--- src/rtl/pwm_pkg.sv ---
// Shared types and saturating arithmetic for the multi-channel PWM block.
// Pure package: no logic, no latency, no flow control.
// Callers cast the int results back to their own duty width.
package pwm_pkg;

    typedef enum logic {
        PWM_EDGE   = 1'b0,
        PWM_CENTER = 1'b1
    } pwm_mode_e;

    // Result clamps at limit instead of overflowing past it.
    function automatic int sat_inc(input int val, input int step, input int limit);
        return (val + step > limit) ? limit : val + step;
    endfunction

    // Result clamps at limit instead of wrapping below it.
    function automatic int sat_dec(input int val, input int step, input int limit);
        return (val < limit + step) ? limit : val - step;
    endfunction

endpackage

--- src/rtl/pwm_multi_ch_btn_debounce.sv ---
// Button conditioner: 2-FF synchroniser, tick-sampled s1/s2 stages, rising-edge press pulse.
// Latency: 2 sync cycles plus up to 2 ticks; press is a combinational single-cycle pulse.
// No backpressure; all state holds while ena is low.
module btn_debounce (
    input  logic clk,
    input  logic rst_n,
    input  logic ena,
    input  logic btn,
    input  logic tick,
    output logic press
);

    logic sync0;
    logic sync1;
    logic s1;
    logic s2;

    always_ff @(posedge clk or negedge rst_n) begin
        if (!rst_n) begin
            sync0 <= 1'b0;
            sync1 <= 1'b0;
            s1    <= 1'b0;
            s2    <= 1'b0;
        end else if (ena) begin
            sync0 <= btn;
            sync1 <= sync0;
            // Sampling only on tick filters bounces shorter than a tick period.
            if (tick) begin
                s1 <= sync1;
                s2 <= s1;
            end
        end
    end

    assign press = tick & s1 & ~s2;

endmodule

--- src/rtl/pwm_multi_ch.sv ---
// NUM_CH-channel PWM with a shared period counter and button-driven, shadowed duty control.
// Latency: pwm_out registered one cycle after the compare; duty changes apply at the next period start.
// No backpressure; ena low freezes all state and forces outputs low. PWM_CENTER_EN enables center-aligned mode.
module pwm_multi_ch
    import pwm_pkg::*;
#(
    parameter int NUM_CH    = 4,
    parameter int CNT_W     = 8,
    parameter int PERIOD    = 10,
    parameter int DUTY_INIT = 5,
    parameter int STEP      = 1,
    parameter int DEB_DIV   = 2,
    localparam int SEL_W    = (NUM_CH > 1) ? $clog2(NUM_CH) : 1
) (
    input  logic              clk,
    input  logic              rst_n,
    input  logic              ena,
    input  logic              btn_inc,
    input  logic              btn_dec,
    input  logic [SEL_W-1:0]  ch_sel,
    input  logic              center,
    output logic [NUM_CH-1:0] pwm_out,
    output logic [CNT_W-1:0]  duty_sel,
    output logic              period_start
);

    localparam int DIV_W = (DEB_DIV > 1) ? $clog2(DEB_DIV) : 1;
    localparam logic [CNT_W-1:0] LAST = CNT_W'(PERIOD - 1);
    localparam logic [CNT_W-1:0] INIT = CNT_W'(DUTY_INIT);

    logic [DIV_W-1:0]  div_cnt;
    logic              tick;
    logic              press_inc;
    logic              press_dec;
    logic [CNT_W-1:0]  cnt;
    logic              dir_up;
    logic              boundary;
    logic [CNT_W-1:0]  shadow [NUM_CH];
    logic [CNT_W-1:0]  active [NUM_CH];
    logic [NUM_CH-1:0] cmp;
    logic [NUM_CH-1:0] pwm_q;

    // Shared debounce sample tick, frozen together with everything else by ena.
    assign tick = ena & (div_cnt == DIV_W'(DEB_DIV - 1));

    always_ff @(posedge clk or negedge rst_n) begin
        if (!rst_n) begin
            div_cnt <= '0;
        end else if (ena) begin
            div_cnt <= tick ? '0 : div_cnt + 1'b1;
        end
    end

    btn_debounce u_deb_inc (
        .clk   (clk),
        .rst_n (rst_n),
        .ena   (ena),
        .btn   (btn_inc),
        .tick  (tick),
        .press (press_inc)
    );

    btn_debounce u_deb_dec (
        .clk   (clk),
        .rst_n (rst_n),
        .ena   (ena),
        .btn   (btn_dec),
        .tick  (tick),
        .press (press_dec)
    );

    assign boundary = (cnt == '0) & dir_up;

`ifdef PWM_CENTER_EN
    pwm_mode_e mode;

    always_ff @(posedge clk or negedge rst_n) begin
        if (!rst_n) begin
            cnt    <= '0;
            dir_up <= 1'b1;
            mode   <= PWM_EDGE;
        end else if (ena) begin
            if (boundary) begin
                mode <= center ? PWM_CENTER : PWM_EDGE;
            end
            // The end points repeat once in center mode: the turn-around cycle holds cnt.
            if (dir_up) begin
                if (cnt == LAST) begin
                    if (mode == PWM_CENTER) begin
                        dir_up <= 1'b0;
                    end else begin
                        cnt <= '0;
                    end
                end else begin
                    cnt <= cnt + 1'b1;
                end
            end else begin
                if (cnt == '0) begin
                    dir_up <= 1'b1;
                end else begin
                    cnt <= cnt - 1'b1;
                end
            end
        end
    end
`else
    logic center_unused;

    assign center_unused = center;
    assign dir_up        = 1'b1;

    always_ff @(posedge clk or negedge rst_n) begin
        if (!rst_n) begin
            cnt <= '0;
        end else if (ena) begin
            cnt <= (cnt == LAST) ? '0 : cnt + 1'b1;
        end
    end
`endif

    always_ff @(posedge clk or negedge rst_n) begin
        if (!rst_n) begin
            for (int i = 0; i < NUM_CH; i++) begin
                shadow[i] <= INIT;
                active[i] <= INIT;
            end
        end else if (ena) begin
            for (int i = 0; i < NUM_CH; i++) begin
                if (boundary) begin
                    active[i] <= shadow[i];
                end
                if (ch_sel == SEL_W'(i)) begin
                    if (press_inc && !press_dec) begin
                        shadow[i] <= CNT_W'(sat_inc(int'(shadow[i]), STEP, PERIOD));
                    end else if (press_dec && !press_inc) begin
                        shadow[i] <= CNT_W'(sat_dec(int'(shadow[i]), STEP, 0));
                    end
                end
            end
        end
    end

    // On the boundary cycle compare against the duty being loaded, so the new
    // period is clean from its very first count.
    always_comb begin
        cmp = '0;
        for (int i = 0; i < NUM_CH; i++) begin
            cmp[i] = cnt < (boundary ? shadow[i] : active[i]);
        end
    end

    always_ff @(posedge clk or negedge rst_n) begin
        if (!rst_n) begin
            pwm_q <= '0;
        end else if (ena) begin
            pwm_q <= cmp;
        end
    end

    assign pwm_out      = ena ? pwm_q : '0;
    assign period_start = ena & rst_n & boundary;

    always_comb begin
        duty_sel = '0;
        for (int i = 0; i < NUM_CH; i++) begin
            if (ch_sel == SEL_W'(i)) begin
                duty_sel = shadow[i];
            end
        end
    end

endmodule

--- config.mk ---
export PLATFORM = asap7
export DESIGN_NAME = pwm_multi_ch
export DESIGN_NICKNAME = d
export VERILOG_FILES = /design/src/rtl/pwm_pkg.sv /design/src/rtl/pwm_multi_ch_btn_debounce.sv /design/src/rtl/pwm_multi_ch.sv
export SDC_FILE = /design/constraint.sdc
export NUM_CORES = 1
export LEC_CHECK = 0
export BUFFER_PORTS_ARGS = -buffer_cell BUFx2_ASAP7_75t_R
export CORE_MARGIN = 1
export CORE_UTILIZATION = 40
export CORNER = BC
export DETAILED_ROUTE_END_ITERATION = 10
export SLEW_MARGIN = 20
export SYNTH_ARGS = -nofsm -noshare
export SYNTH_HDL_FRONTEND = slang
export SYNTH_SLANG_ARGS = --single-unit
export TNS_END_PERCENT = 10
--- constraint.sdc ---
# times in ps, capacitances in fF
create_clock -name clk -period 420 [get_ports clk]
set_input_delay 21 -clock clk [delete_from_list [all_inputs] [get_ports clk]]
set_output_delay 21 -clock clk [all_outputs]
set_load 5 [all_outputs]
### Word level (Yosys, flattened, before mapping)

Index checks and enable logic that the tools add are counted.

| word-level totals | value |
|---|---|
| logic and storage cells | 93 |
| register bits | 85 |
| output and inout port bits | 13 |
| bits of input ports | 8 |

| operators by class | value |
|---|---|
| reductions and logical operators | 12 |
| add/sub/neg operators | 10 |
| order comparisons | 12 |
| bitwise gates (word level) | 9 |
| multiplexer cells | 27 |
| eq/ne operators | 4 |

Operators by type and width:

| operator | number |
|---|---|
| two-way mux 8 bit | 25 |
| adder 8 x 1 -> 9 bit, second input constant | 4 |
| > comparator 9 x 4 -> 1 bit, second input constant | 4 |
| < comparator 8 x 1 -> 1 bit, second input constant | 4 |
| < comparator 8 bit | 4 |
| subtractor 8 x 1 -> 8 bit, second input constant | 4 |
| AND reduction 3 bit | 4 |
| adder 8 x 1 -> 8 bit, second input constant | 1 |
| == test 8 x 4 -> 1 bit, second input constant | 1 |
| zero test 8 bit | 1 |
| AND 1 bit | 7 |
| == test 2 bit, second input constant | 2 |
| two-way mux 4 bit | 1 |
| == test 2 x 1 -> 1 bit, second input constant | 1 |
| logical AND 1 bit | 2 |
| zero test 1 bit | 2 |
| zero test 2 bit | 1 |
| inverter 1 bit | 2 |
| AND reduction 2 bit | 1 |
| nonzero test 2 bit | 1 |
| adder 1 bit, second input constant | 1 |
| two-way mux 1 bit | 1 |

### Depth between registers and ports, before layout

Gate-level depths: netlist of the first run.

| logic depth | value |
|---|---|
| depth after elaboration | 7 |
| mapped depth | 11 |
| depth with buffers taken out | 7 |

### Cells and area by module

A second synthesis of the first run with hierarchy kept.

| unflattened totals | value |
|---|---|
| cells, all modules | 685 |
| area, all modules | 90.877 um2 |

By module, submodules not included:

| module | area an instance (um2) | instances | sequential area each (um2) | cells each |
|---|---|---|---|---|
| pwm_multi_ch | 85.395 | 1 | 29.189 | 649 |
| btn_debounce | 2.741 | 2 | 1.516 | 18 |

### Worst setup path before layout of the first run

No wires, ideal clock.

| timing | value |
|---|---|
| path kind | reg2reg |
| start | register cnt[6] |
| end | register pwm_q[3] |
| path slack | 183.4 ps |
| path buffers | 2 |
| stages on the path, launching flop included | 10 |
| arrival time | 231.3 ps |
| library setup time | 5.3 ps |
| path through | DFFASRHQNx1 -> BUFx3 -> AND4x2 -> BUFx6f -> AND3x1 -> AO21x1 -> XNOR2x2 -> OR4x1 -> OA211x2 -> AO22x2 |

| on the way | value |
|---|---|
| longest elaborated chain between the ends | 3 |

RTL lines:

| item | line | source |
|---|---|---|
| start, declared | pwm_multi_ch.sv:35 | `logic [CNT_W-1:0] cnt;` |
| start signal, assigned | pwm_multi_ch.sv:116 | `cnt <= (cnt == LAST) ? '0 : cnt + 1'b1;` |
| zero test 8 bit | pwm_multi_ch.sv:72 | `assign boundary = (cnt == '0) & dir_up;` |
| two-way mux 8 bit | -- |  |
| < comparator 8 bit * | pwm_multi_ch.sv:148 | `cmp[i] = cnt < (boundary ? shadow[i] : active[i]);` |
| end signal, assigned | pwm_multi_ch.sv:156 | `pwm_q <= cmp;` |
| end, declared | pwm_multi_ch.sv:41 | `logic [NUM_CH-1:0] pwm_q;` |

Mark *: on every way between the ends. The rest lies on a longest branch, timed or not.
A chain may end at the register's enable or synchronous reset.

### Worst setup path after layout of the first run

| timing | value |
|---|---|
| start | register cnt[6] |
| end | register active[21] (netlist name) |

| on the way | value |
|---|---|
| longest elaborated chain between the ends | 2 |

RTL lines:

| item | line | source |
|---|---|---|
| zero test 8 bit | pwm_multi_ch.sv:72 |  |
| two-way mux 8 bit | -- |  |
| end signal, assigned by index | pwm_multi_ch.sv:130 | `active[i] <= shadow[i];` |
| end, declared | pwm_multi_ch.sv:39 | `logic [CNT_W-1:0] active [NUM_CH];` |

Every way passes these cells.

==> impl_metrics.tcl, run 1 <==
set metrics [dict create \
    p_leak_nw 53.6 \
    async_reset_ff_share_pct 100 \
    fin_cells 883 \
    maxCapViolCount 0 \
    synth_cells 700 \
    finalSetupViolCount 0 \
    dp_cells 861 \
    fin_setup_tns_ps 0 \
    whs_ps -0.457 \
    start_util_pct 40.8 \
    avgViaCountPerCell 7.78 \
    die_y_um 17.1 \
    hold_viol 2 \
    final_util_pct 43.5 \
    critPathLaunchType "flip-flop" \
    synth_ff_type "DFFASRHQNx1" \
    crit_required_ps 457 \
    first_iter_violations 172 \
    regArea_um2 32.2 \
    path_cells "AND4x2 -> AND4x2 -> NAND2x1 -> BUFx3 -> NAND2x1 -> OA21x2" \
    drtPass1Iterations 4 \
    netlist_area_um2 90.9 \
    yosysWarnings 1 \
    antenna_cells 0 \
    rsz0062_at_grt "no" \
    ioPinCount 21 \
    critPathKind "reg -> reg" \
    drive_above_1_share_pct 25.5 \
    yosys-top-cells-area "DFFASRHQNx1 (35%), AO21x1 (7.8%), NAND2x1 (6.4%), OA21x2 (5.4%), AND3x1 (4.6%)" \
    postCtsSetupBuffers 0 \
    worst_pin_slew_ps 138 \
    critPathMaxFanout 48 \
    hold_class "in -> async" \
    power_density_mw_per_mm2 15800 \
    drt-wirelength-per-cell_um 2.35 \
    synthDominantAreaCellType "DFFASRHQNx1" \
    core_area_um2 223 \
    syn_area_per_cell_um2 0.130 \
    cts.sinks 85 \
    crit_arrival_ps 356 \
    slew_headroom_pct 56.9 \
    post-route-drc-count 0 \
    violations "negative hold slack" \
    ys_top_cells_by_count "DFFASRHQNx1 (85), AO21x1 (81), NAND2x1 (66), INVx1 (61)" \
    final.setup_skew_ps 3.58 \
    cts_buffers 9 \
    grt_start_max_net_pins 49 \
    fmax_mhz 3140 \
    place_congestion 0.581 \
    syn_to_final_growth_pct 6.77 \
    grt_pass1_wl_mm 3.21 \
    synth.most_common_cell "DFFASRHQNx1" \
    reg2reg_from "cnt[6]$_DFFE_PN0P_" \
    dp_slack_ps 127 \
    overflow 0 \
    dieArea_um2 292 \
    status "complete, but fails checks" \
    slowest_stage "DFFASRHQNx1" \
    cts-root-buf "BUFx4" \
    cts_max_path_buffers 2 \
    slowest_delay_ps 71 \
    post-route-min-period_ps 319 \
    synth_seq_cells 85 \
    die_x_um 17.1 \
    startpoint "cnt[6]$_DFFE_PN0P_" \
    via_count 6874 \
    port_buffers 19 \
    dp_hpwl_mm 1.45 \
    fin_ws_ps 101 \
    yosys.area.top_type_share_pct 35.5 \
    synth_cell_types 42 \
    rows 55 \
    wl_mm 2.07 \
    path_clk_slew_ps 22 \
    ant_nets 0 \
    multi_input_area_um2 50.9 \
    crit_path_end_kind "flip-flop" \
    cts_tree "built" \
    grt_pass1_vias 5926 \
    fin_nets 776 \
    grt_usage_pct 8.73 \
    max-vdd-ir-drop_mv 3.39 \
    drv_slew 0 \
    clk_latency_ps 51 \
    seq_area_frac_synth_pct 35.5 \
    htree_levels 3 \
    timing.final.crit_share_pct 75.9 \
    n_fill_cell 1145 \
]
-- placed cells by master, fill, tap and decap left out, types with 4 or more instances in the layout --
master,synthesis,layout
OAI22x1,7,7
INVx1,61,61
AND5x1,4,4
AOI21x1,22,22
BUFx3,14,7
AOI211x1,11,11
AND3x1,48,48
OA211x2,32,32
AOI22x1,6,6
XNOR2x2,14,14
MAJx2,4,4
AO32x1,10,10
AND4x1,12,12
BUFx4,0,9
NAND2x1,66,66
AO221x1,4,4
BUFx2,38,25
INVx5,0,4
OR3x1,20,20
OA21x2,48,48
DFFASRHQNx1,85,85
NOR2x1,22,22
OAI21x1,16,16
OR2x2,10,10
TIEHIx1,1,85
AO21x1,81,81
OR4x1,8,8
AND2x2,29,29
-- registers in the layout, indices dropped and copies added, names as in the netlist --
register / cells
active: 32
cnt: 8
div_cnt: 1
pwm_q: 4
shadow: 32
u_deb_dec.s1: 1
u_deb_dec.s2: 1
u_deb_dec.sync0: 1
u_deb_dec.sync1: 1
u_deb_inc.s1: 1
u_deb_inc.s2: 1
u_deb_inc.sync0: 1
u_deb_inc.sync1: 1
-- layer usage --
layer,vias to the layer above,GRT usage [%],wire length [µm]
M4,34,1.87,183
M1,2510,-,-
M3,441,16.9,992
M6,0,0,0
M7,-,0,0
M2,3889,21.9,860
M5,0,2.06,35
-- final cells by class --
class / instances / share of cell area [%]
inverter: 62 / 2.81
clock buffer: 9 / 0.947
tap: 110 / 3.31
clock inverter: 7 / 0.931
multi-input combinational: 493 / 52.5
tie: 85 / 3.83
sequential: 85 / 33.2
timing repair buffer: 32 / 2.51
-- worst paths after layout --
path                       slack (ps)  depth (start not counted)                           to
max                               101                          6       active[21]$_DFFE_PN0P_
max in group asynchronous         347                          3       shadow[24]$_DFFE_PN1P_
min reg2reg                        41                          1        shadow[7]$_DFFE_PN0P_
max reg2reg                       101                          6       active[21]$_DFFE_PN0P_
min in group clk                    3                          4  u_deb_dec.sync0$_DFFE_PN0P_
min                              -0.5                          3     u_deb_inc.s2$_DFFE_PN0P_
-- what timing repair did --
item,in CTS,in global routing
setup endpoints to repair,0,0
hold buffers,6,0
endpoints found under the hold margin,18,0
gates resized for setup,0,0
-- worst max-delay path: cells and delay by family (launching register included) --
kind	cells	cell delay, ps
AND/OR/NAND/NOR	4	140
buffers and inverters	1	43
flip-flops	1	71
AO/OA/AOI/OAI	1	19
-- power breakdown --
part           internal (mW)  switching, mW
Combinational          0.381          0.365
Clock                 0.0649          0.127
Sequential             0.424          0.173
Total                  0.870          0.665
-- cells by family (layout without fill, tap and decap cells) --
| family | Yosys count | after routing | synth area share (%) |
|---|---|---|---|
| AOI/OAI and AO/OA | 246 | 246 | 29.9 |
| and+or+nand+nor | 228 | 228 | 22.9 |
| buffers and inverters | 121 | 110 | 8.49 |
| DFF | 85 | 85 | 35.5 |
| xor gates and xnor gates | 15 | 15 | 2.65 |
| adders and majority gates | 4 | 4 | 0.577 |
| other | 1 | 85 | 0.0481 |
-- metrics by stage --
| stage | area, µm² | power (mW) | hold WS, ps |
|---|---|---|---|
| 6_report | 97.0 | 1.54 | -0.457 |
| 5_1_grt | 97.0 | 1.59 | 0.505 |
| 4_1_cts | 97.0 | 1.53 | 1.60 |
| 3_5_place_dp | 94.8 | 1.35 | 35.1 |
| 3_3_place_gp | 94.8 | 1.34 | 34.9 |
| 2_1_floorplan | 94.6 | 1.29 | -4.79 |
Note: power is estimated with default switching activity, not from simulation.
==> inputs of run 2 (changes only) <==
--- a/config.mk
+++ b/config.mk
@@ -5,6 +5,7 @@
 export SDC_FILE = /design/constraint.sdc
 export NUM_CORES = 1
 export LEC_CHECK = 0
+export ABC_AREA = 1
 export BUFFER_PORTS_ARGS = -buffer_cell BUFx2_ASAP7_75t_R
 export CORE_MARGIN = 1
 export CORE_UTILIZATION = 40
==> constraint.sdc (replaced) <==
# times in ps, capacitances in fF
create_clock -name clk -period 280 [get_ports clk]
set_input_delay 14 -clock clk [delete_from_list [all_inputs] [get_ports clk]]
set_output_delay 14 -clock clk [all_outputs]
set_load 5 [all_outputs]
==> run 2 against run 1 <==
The run still ends with negative hold slack unresolved. First-iteration DRC count down 17%. Largest power group unchanged. Wire length down 5.4%. Global-route usage down 1.1 points. Critical endpoint is now period_start. Highest routed layer unchanged.
==> impl_metrics.tcl, run 2 <==
set metrics [dict create \
    status "complete, but fails checks" \
    violations "negative hold slack" \
    die_x_um 17.8 \
    reg2reg_to "shadow[9]$_DFFE_PN0P_" \
    critPathTopFamily "simple AND/OR/NAND/NOR gates" \
    yosysWarnings 1 \
    fmax_mhz 3740 \
    async_reset_ff_share_pct 100 \
    path_cells "NAND2x1 -> NOR2x1 -> NAND2x2 -> BUFx10 -> NOR2x1 -> BUFx10 -> AND2x2 -> BUFx2" \
    rows 58 \
    seq_area_frac_synth_pct 32.4 \
    dp_hpwl_mm 1.46 \
    start_util_pct 40.5 \
    cts_buffers 9 \
    synth_cells 757 \
    fin_nets 875 \
    hold_viol 2 \
    synth_cell_types 36 \
    worstSetupEndpoint "period_start" \
    critPathMaxFanout 22 \
    clk_latency_ps 49 \
    critPathLaunchType "flip-flop" \
    first_iter_violations 143 \
    crit_path_end_kind "output port" \
    fin_setup_tns_ps 0 \
    crit_cells 8 \
    cts_max_path_buffers 2 \
    grt_usage_pct 7.61 \
    rrSetupSlack_ps 25 \
    slowest_delay_ps 48 \
    yosys-top-cells-area "DFFASRHQNx1 (32%), NAND2x1 (8.5%), NOR2x1 (7.9%), AOI21x1 (5.0%), OAI21x1 (4.9%)" \
    power_density_mw_per_mm2 23300 \
    slowest_stage "DFFASRHQNx1" \
    cts.sinks 85 \
    post-route-drc-count 0 \
    syn_to_final_growth_pct 9.62 \
    critPathKind "reg -> out" \
    hold_class "in -> async" \
    syn_area_per_cell_um2 0.132 \
    reg_top3 "active: 32 flops, shadow: 32 flops, cnt: 8 flops" \
    drive_above_1_share_pct 22.8 \
    synthDominantAreaCellType "DFFASRHQNx1" \
    core_area_um2 246 \
    crit_required_ps 266 \
    worst_pin_slew_ps 148 \
    p_leak_nw 59.1 \
    grt_start_max_net_pins 86 \
    drtPass1Iterations 4 \
    rsz0062_at_grt "no" \
    final_common_cell "NAND2x1" \
    yosys.area.top_type_share_pct 32.4 \
    timing.final.crit_share_pct 95.4 \
    synth.most_common_cell "NAND2x1" \
    crit_arrival_ps 253 \
    drt-wirelength-per-cell_um 1.98 \
    via_count 6603 \
    final_cell_mix "NAND2x1 (97), INVx1 (92), NOR2x1 (90)" \
    ant_nets 0 \
    placed_cell_area_um2 106 \
    reg2reg_from "div_cnt$_DFFE_PN0P_" \
    grt_pass1_vias 5903 \
    ys_top_cells_by_count "NAND2x1 (97), INVx1 (92), NOR2x1 (90), DFFASRHQNx1 (85), AO21x1 (49)" \
    n_fill_cell 1280 \
    post-route-min-period_ps 267 \
    overflow 0 \
    maxCapViolCount 0 \
    wl_mm 1.96 \
    r2r_cells 11 \
    drv_slew 0 \
    whs_ps -4.47 \
    cts-root-buf "BUFx4" \
    grt_pass1_wl_mm 3.12 \
    final_util_pct 44.4 \
    path_clk_slew_ps 20 \
    ioPinCount 21 \
    avgViaCountPerCell 6.68 \
    startpoint "cnt[5]$_DFFE_PN0P_" \
    crit_buf_inv 3 \
    place_congestion 0.563 \
    synth_seq_cells 85 \
    final_cell_area_um2 109 \
    max-vdd-ir-drop_mv 6.13 \
    final.setup_skew_ps 3.46 \
    die_y_um 17.8 \
    finalSetupViolCount 0 \
    port_buffers 19 \
    antenna_cells 0 \
    slew_headroom_pct 53.7 \
    dieArea_um2 316 \
    netlist_area_um2 99.6 \
    synth_ff_type "DFFASRHQNx1" \
    htree_levels 3 \
    cts_tree "built" \
]
run 2: cell types whose count changed after synthesis, moves of 24 or more:
cell,before,now
NOR2x1,22,90
AND3x1,48,11
AO21x1,81,49
OA211x2,32,0
INVx1,61,92
NAND2x1,66,97
NAND2x2,1,29
OAI21x1,16,42
NAND3x1,3,28
XOR2x2,1,25
run 2: area by class of cell:
class | instances | area [µm²] | share of cell area [%]
multi-input cells | 539 | 59.0 | 54.0
flip-flops and latches | 85 | 32.2 | 29.5
repair buffers | 52 | 4.61 | 4.22
inverters | 95 | 4.23 | 3.87
tie cells | 85 | 3.72 | 3.41
well taps | 116 | 3.38 | 3.10
clock buffers | 13 | 1.74 | 1.59
clock inverters | 3 | 0.292 | 0.267
run 2: report_power, final:
part / switching, mW / total, mW / internal, mW / leakage [nW]
combinational: 0.827 / 1.45 / 0.619 / 47.8
clock: 0.169 / 0.334 / 0.165 / 1.67
sequential: 0.174 / 0.761 / 0.586 / 9.70
total: 1.17 / 2.54 / 1.37 / 59.1
run 2: tightest hold or removal path, delay by kind of cell:
family | cells | cell delay, ps
buffers and inverters | 3 | 54
run 2: what timing repair did:
item | 4_1_cts | 5_1_grt
setup endpoints to repair | 1 | 1
hold endpoints to repair | 61 | 0
cloned | 0 | 1
hold buffers | 10 | 0
resized for setup | 6 | 3
pin swaps | 0 | 1
setup buffers | 3 | 0
run 2: worst min path at each step:
stage                    from                          end  slack, ps  cells after the start
finish                  rst_n           cnt[3]$_DFFE_PN0P_         -4                      3
global route            rst_n           cnt[3]$_DFFE_PN0P_          1                      3
CTS                 ch_sel[1]        shadow[0]$_DFFE_PN1P_        0.5                      4
detailed placement    btn_inc  u_deb_inc.sync0$_DFFE_PN0P_         29                      2
global placement      btn_dec  u_deb_dec.sync0$_DFFE_PN0P_         29                      2
floorplan               rst_n        active[0]$_DFFE_PN1P_        -12                      0
run 2: logic make-up after synthesis:
family                 count (synthesis)  share of synthesized area, %
buffers and inverters                132                          8.37
AND/OR/NAND/NOR                      299                          30.4
AO/OA/AOI/OAI                        204                          22.9
XOR/XNOR                              36                          5.91
flip-flops                            85                          32.4
other                                  1                        0.0439
run 2: routing by layer:
metal / GRT usage, % / vias up / wire length (µm)
M1: - / 2573 / -
M2: 19.6 / 3739 / 852
M3: 14.9 / 278 / 957
M4: 1.57 / 13 / 135
M5: 1.10 / 0 / 15
M6: 0 / 0 / 0
M7: 0 / - / 0
run 2: metrics by stage:
step	cells	worst slack [ps]	hold WS [ps]	power, mW
3_5_place_dp	958	27.4	28.8	2.21
5_1_grt	988	0.951	1.07	2.64
6_report	988	12.8	-4.47	2.54
4_1_cts	987	3.78	0.521	2.55
2_1_floorplan	841	47.1	-11.8	2.06
3_3_place_gp	958	29.2	28.8	2.20
